--- config.mk ---
export PLATFORM = ihp-sg13g2
export DESIGN_NAME = flit_sipo
export DESIGN_NICKNAME = d
export VERILOG_FILES = /design/src/rtl/flit_sipo.sv
export SDC_FILE = /design/constraint.sdc
export NUM_CORES = 2
export LEC_CHECK = 0
export BUFFER_PORTS_ARGS = -buffer_cell sg13g2_buf_4
export CAP_MARGIN = 0
export CORE_UTILIZATION = 51
export DETAILED_ROUTE_END_ITERATION = 16
export HOLD_SLACK_MARGIN = 0.08
export PLACE_DENSITY = 0.72
export SLEW_MARGIN = 20
export SYNTH_ARGS = -nofsm -noshare
export SYNTH_HDL_FRONTEND = slang
export SYNTH_SLANG_ARGS = --single-unit
--- constraint.sdc ---
create_clock -name clk -period 2.02 [get_ports clk]
set_input_delay 0.404 -clock clk [delete_from_list [all_inputs] [get_ports clk]]
set_output_delay 0.404 -clock clk [all_outputs]
set_load 0.01 [all_outputs]
--- src/rtl/flit_sipo.sv ---
// flit_sipo: receive-side deserializer. Gathers INWIDTH-bit flits (head first,
// MSB first) into WIDTH-bit packets and queues completed packets in a small
// first-word-fall-through FIFO with a valid/ready handshake toward the node.
module flit_sipo #(
    parameter int WIDTH   = 576,
    parameter int INWIDTH = 64,
    parameter int DEPTH   = 2
) (
    input  logic               clk,
    input  logic               rst_l,
    input  logic [INWIDTH-1:0] flit_in,
    input  logic               flit_valid,
    input  logic               flit_head,
    output logic               flit_ready,
    output logic [WIDTH-1:0]   pkt_out,
    output logic               pkt_valid,
    input  logic               pkt_ready,
    output logic               full,
    output logic               empty,
    output logic               err_abort
);

    localparam int N  = WIDTH / INWIDTH;
    localparam int CW = $clog2(N + 1);
    localparam int PW = (DEPTH > 1) ? $clog2(DEPTH) : 1;
    localparam int QW = $clog2(DEPTH + 1);
    // The shift register only ever holds the first N-1 flits; the last flit
    // goes straight from flit_in into the FIFO together with them.
    localparam int SW = WIDTH - INWIDTH;

    typedef enum logic {
        IDLE,
        COLLECT
    } state_t;

    state_t             state;
    state_t             state_next;
    logic [CW-1:0]      flit_cnt;
    logic [CW-1:0]      flit_cnt_next;
    logic [SW-1:0]      sreg;
    logic [SW-1:0]      sreg_next;
    logic               err_next;
    logic               accept;
    logic               push;
    logic               pop;
    logic [WIDTH-1:0]   push_data;
    logic [WIDTH-1:0]   mem [DEPTH];
    logic [PW-1:0]      wr_ptr;
    logic [PW-1:0]      rd_ptr;
    logic [QW-1:0]      count;

    function automatic logic [PW-1:0] ptr_inc(input logic [PW-1:0] p);
        return (p == PW'(DEPTH - 1)) ? '0 : p + 1'b1;
    endfunction

    // flit_ready depends only on the registered count, never on pkt_ready
    assign full       = (count == QW'(DEPTH));
    assign empty      = (count == '0);
    assign flit_ready = !full;
    assign pkt_valid  = !empty;
    assign pkt_out    = mem[rd_ptr];
    assign accept     = flit_valid && flit_ready;
    assign pop        = pkt_valid && pkt_ready;
    assign push_data  = {sreg, flit_in};

    // State, flit counter, partial-packet shift register and error pulse
    always_ff @(posedge clk or negedge rst_l) begin
        if (!rst_l) begin
            state     <= IDLE;
            flit_cnt  <= '0;
            sreg      <= '0;
            err_abort <= 1'b0;
        end else begin
            state     <= state_next;
            flit_cnt  <= flit_cnt_next;
            sreg      <= sreg_next;
            err_abort <= err_next;
        end
    end

    // Assembly FSM: a head always (re)starts a packet, a stray body flit in
    // IDLE is dropped, and the N-th flit pushes the packet in the same cycle
    always_comb begin
        state_next    = state;
        flit_cnt_next = flit_cnt;
        sreg_next     = sreg;
        err_next      = 1'b0;
        push          = 1'b0;
        case (state)
            IDLE: begin
                if (accept) begin
                    if (flit_head) begin
                        sreg_next                = '0;
                        sreg_next[INWIDTH-1:0]   = flit_in;
                        flit_cnt_next            = CW'(1);
                        state_next               = COLLECT;
                    end else begin
                        err_next = 1'b1;
                    end
                end
            end
            COLLECT: begin
                if (accept) begin
                    if (flit_head) begin
                        sreg_next                = '0;
                        sreg_next[INWIDTH-1:0]   = flit_in;
                        flit_cnt_next            = CW'(1);
                        err_next                 = 1'b1;
                    end else if (flit_cnt == CW'(N - 1)) begin
                        push          = 1'b1;
                        flit_cnt_next = '0;
                        state_next    = IDLE;
                    end else begin
                        sreg_next     = {sreg[SW-INWIDTH-1:0], flit_in};
                        flit_cnt_next = flit_cnt + 1'b1;
                    end
                end
            end
            default: begin
                state_next    = IDLE;
                flit_cnt_next = '0;
            end
        endcase
    end

    // Output FIFO: storage, wrapping pointers and occupancy count
    always_ff @(posedge clk or negedge rst_l) begin
        if (!rst_l) begin
            for (int i = 0; i < DEPTH; i++) begin
                mem[i] <= '0;
            end
            wr_ptr <= '0;
            rd_ptr <= '0;
            count  <= '0;
        end else begin
            if (push) begin
                mem[wr_ptr] <= push_data;
                wr_ptr      <= ptr_inc(wr_ptr);
            end
            if (pop) begin
                rd_ptr <= ptr_inc(rd_ptr);
            end
            case ({push, pop})
                2'b10:   count <= count + 1'b1;
                2'b01:   count <= count - 1'b1;
                default: count <= count;
            endcase
        end
    end

endmodule

==> impl_metrics.yaml <==
critical_path:
  criticalPathCategory: "in2reg"
  r2r_start: "count[0]"
  critical_path_required_ps: 2340
  crit_start: "flit_head"
  cp.arrival_ps: 2160
  cp-start-kind: "input port"
  end_kind: "flip-flop"
  crit_fanout: 8
detailed_routing:
  first_pass_iters: 5
  wirelength_mm: 295
  avgViaCountPerCell: 6.97
  wl_per_cell_um: 42.9
  dr_wl_metal4_mm: 7.93
  metal3_length_mm: 146
  drtIter0Drc: 2736
  routedLengthmetal2_mm: 141
  vias: 47900
  drc: 0
  top_layer_used: "Metal5"
  drtAntennaViolNets: 0
die:
  tap_cells: 0
  core_mm2: 0.266
  dieArea_mm2: 0.304
  io_pins: 650
  die_w_um: 552
  start_util_pct: 51.3
  placementRows: 136
  die_h_um: 552
power_and_ir_drop:
  p_leak_nw: 8060
  p_int_mw: 70.7
  combPwrFrac_pct: 9.6
  p_sw_share_pct: 17.0
  power.total_mw: 85.2
  seq_power_share_pct: 55.6
  power.density_mw_per_mm2: 533
  pwr-share-clk_pct: 34.8
  power_switching_mw: 14.4
  ir_drop_uv: 8340
status:
  status: "finished with violations"
  failed_checks: "max-fanout violations"
logic_synthesis:
  yosys-top-cells-area: "dfrbpq_1 60%, mux2_1 24%, a22oi_1 3.6%"
  synthSimpleGateAreaFrac_pct: 2.64
  synth_nets: 5754
  yosysTopAreaCell: "dfrbpq_1"
  ys.flop_type: "dfrbpq_1"
  ys_ff_latch: 1674
  yosys_warnings: 1
  syn_area_mm2: 0.136
  yosysUniqueCellTypes: 33
  synth.avg_cell_area_um2: 24.0
  synth_comb_area_leader: "multiplexers"
  synth-compound-area-share_pct: 6.65
  synth-xor-area-share_pct: 0.0426
  synth_mux_area_share_pct: 23.9
  synth_top_area_share_pct: 60.2
  yosysSeqAreaShare_pct: 60.2
  synth.cells.most_frequent: "1793 x mux2_1, 1674 x dfrbpq_1, 521 x buf_1"
  yosysMostFrequentCell: "mux2_1"
  syn_inst: 5685
grt:
  grt_pass1_vias: 51800
  grt_max_degree: 17
  grt_use_total_pct: 12.2
  antenna_found_initial: 0
  grt_overflow: 0
  grt_pass1_wl_mm: 428
sta:
  clock.fmax_mhz: 544
  worst_pin_slew_ps: 381
  setup_viol: 0
  clock_skew_ps: 12.6
  tns_ps: 0
  setup_ws_ps: 182
  maxSlewHeadroom_pct: 84.8
  period_share_pct: 91.0
  drv_fanout: 1
  finalHoldViolations: 0
  finalCriticalPeriod_ps: 1840
  slew_violations: 0
  rsz0062_at_grt: "yes"
clocking:
  cts_tree: "done"
  clock_path_buffers: 4
  htreeDepth: 5
  cts_buffers: 259
  cts-root-buf: "buf_16"
  cts_sinks: 1674
  clk_pin_slew_ps: 20
  insertion_delay_ps: 450
finish:
  nets: 6931
  stdcell_count: 6875
  diodes: 0
  drive_gt1_share_pct: 18.4
  area_growth_pct: 17.3
place:
  port_buffers: 649
  dp.cells: 6533
  dp_hpwl_mm: 231
  pre_cts_ws_ps: 85.2
  gp_congestion: 0.559
min_path:
  min_from: "sreg[485]"
  hold_path_class: "reg2reg"
job:
  maxCapViolCount: 0
cell usage in the layout, fill, tap and decap left out, types with 7 or more instances in the layout:
cell / count
mux2_1: 1756
dfrbpq_1: 1673
buf_1: 722
buf_4: 708
o21ai_1: 455
nand2_1: 454
a22oi_1: 449
buf_16: 280
buf_2: 156
buf_8: 73
dlygate4sd3_1: 67
mux2_2: 37
inv_1: 7
cell type report:
type | instances | area, um2
Timing Repair Buffer | 1732 | 20000
Fill cell | 12000 | 106000
Multi-Input combinational cell | 3187 | 45300
Sequential cell | 1674 | 82000
Inverter | 8 | 49.0
Clock buffer | 274 | 12400
cells by family (layout without fill, tap and decap cells):
kind of cell | after synthesis | after routing
flops | 1674 | 1674
simple gates | 481 | 481
xor+xnor | 4 | 4
buf+inv | 824 | 2014
compound gates | 909 | 909
mux | 1793 | 1793
worst max-delay path: stages:
cell	delay [ps]
dlygate4sd3_1	370
buf_4	100
nand2b_2	140
nor4_2	220
buf_4	210
buf_16	100
buf_8	90
buf_2	90
buf_1	210
mux2_1	220
power by group through the flow:
stage / clock network (mW) / logic (mW) / registers, mW
5_1_grt: 30.9 / 8.61 / 47.5
4_1_cts: 29.7 / 7.93 / 47.4
2_1_floorplan: 0 / 5.28 / 47.0
3_3_place_gp: 0 / 7.20 / 47.7
3_5_place_dp: 0 / 7.27 / 47.7
6_report: 29.6 / 8.18 / 47.4
path summary, 6_finish.rpt:
kind / cells after the start / end / slack [ps]
worst max-delay path: 10 / mem[709] / 180
worst min register to register: 2 / sreg[485] / 310
worst max register to register: 10 / mem[465] / 270
max in group asynchronous: 6 / sreg[119] / 880
worst min-delay path: 2 / sreg[485] / 310
min in group asynchronous: 2 / mem[638] / 390
state kept, by name, summed over array words and instances, names as in the netlist:
| name | cells |
|---|---|
| rd_ptr | 1 |
| wr_ptr | 1 |
| flit_cnt | 4 |
| mem | 1152 |
| state | 1 |
| sreg | 512 |
| err_abort | 1 |
| count | 2 |
through the flow:
stage / cell area (um2) / util, % / hold WS [ps]
after floorplan: 136000 / - / 276
after global placement: 146000 / 54.8 / 295
after detailed placement: 146000 / 54.8 / 304
after CTS: 160000 / 60.1 / 279
after global routing: 160000 / 60.2 / 305
final: 160000 / 60.2 / 310
metal layers:
layer / global-route usage (%) / vias to the layer above
Metal1: - / 23800
Metal2: 26.8 / 23200
Metal3: 21.9 / 980
Metal4: 0.316 / 16
Metal5: 0 / -
timing repair:
action / CTS / global route
resized for setup: 125 / 59
cloned: 0 / 0
endpoints found under the hold margin: 194 / 0
setup buffers: 1 / 0
hold buffers: 67 / 0
setup endpoints to repair: 456 / 193
Power figures use the tool's default switching activity.
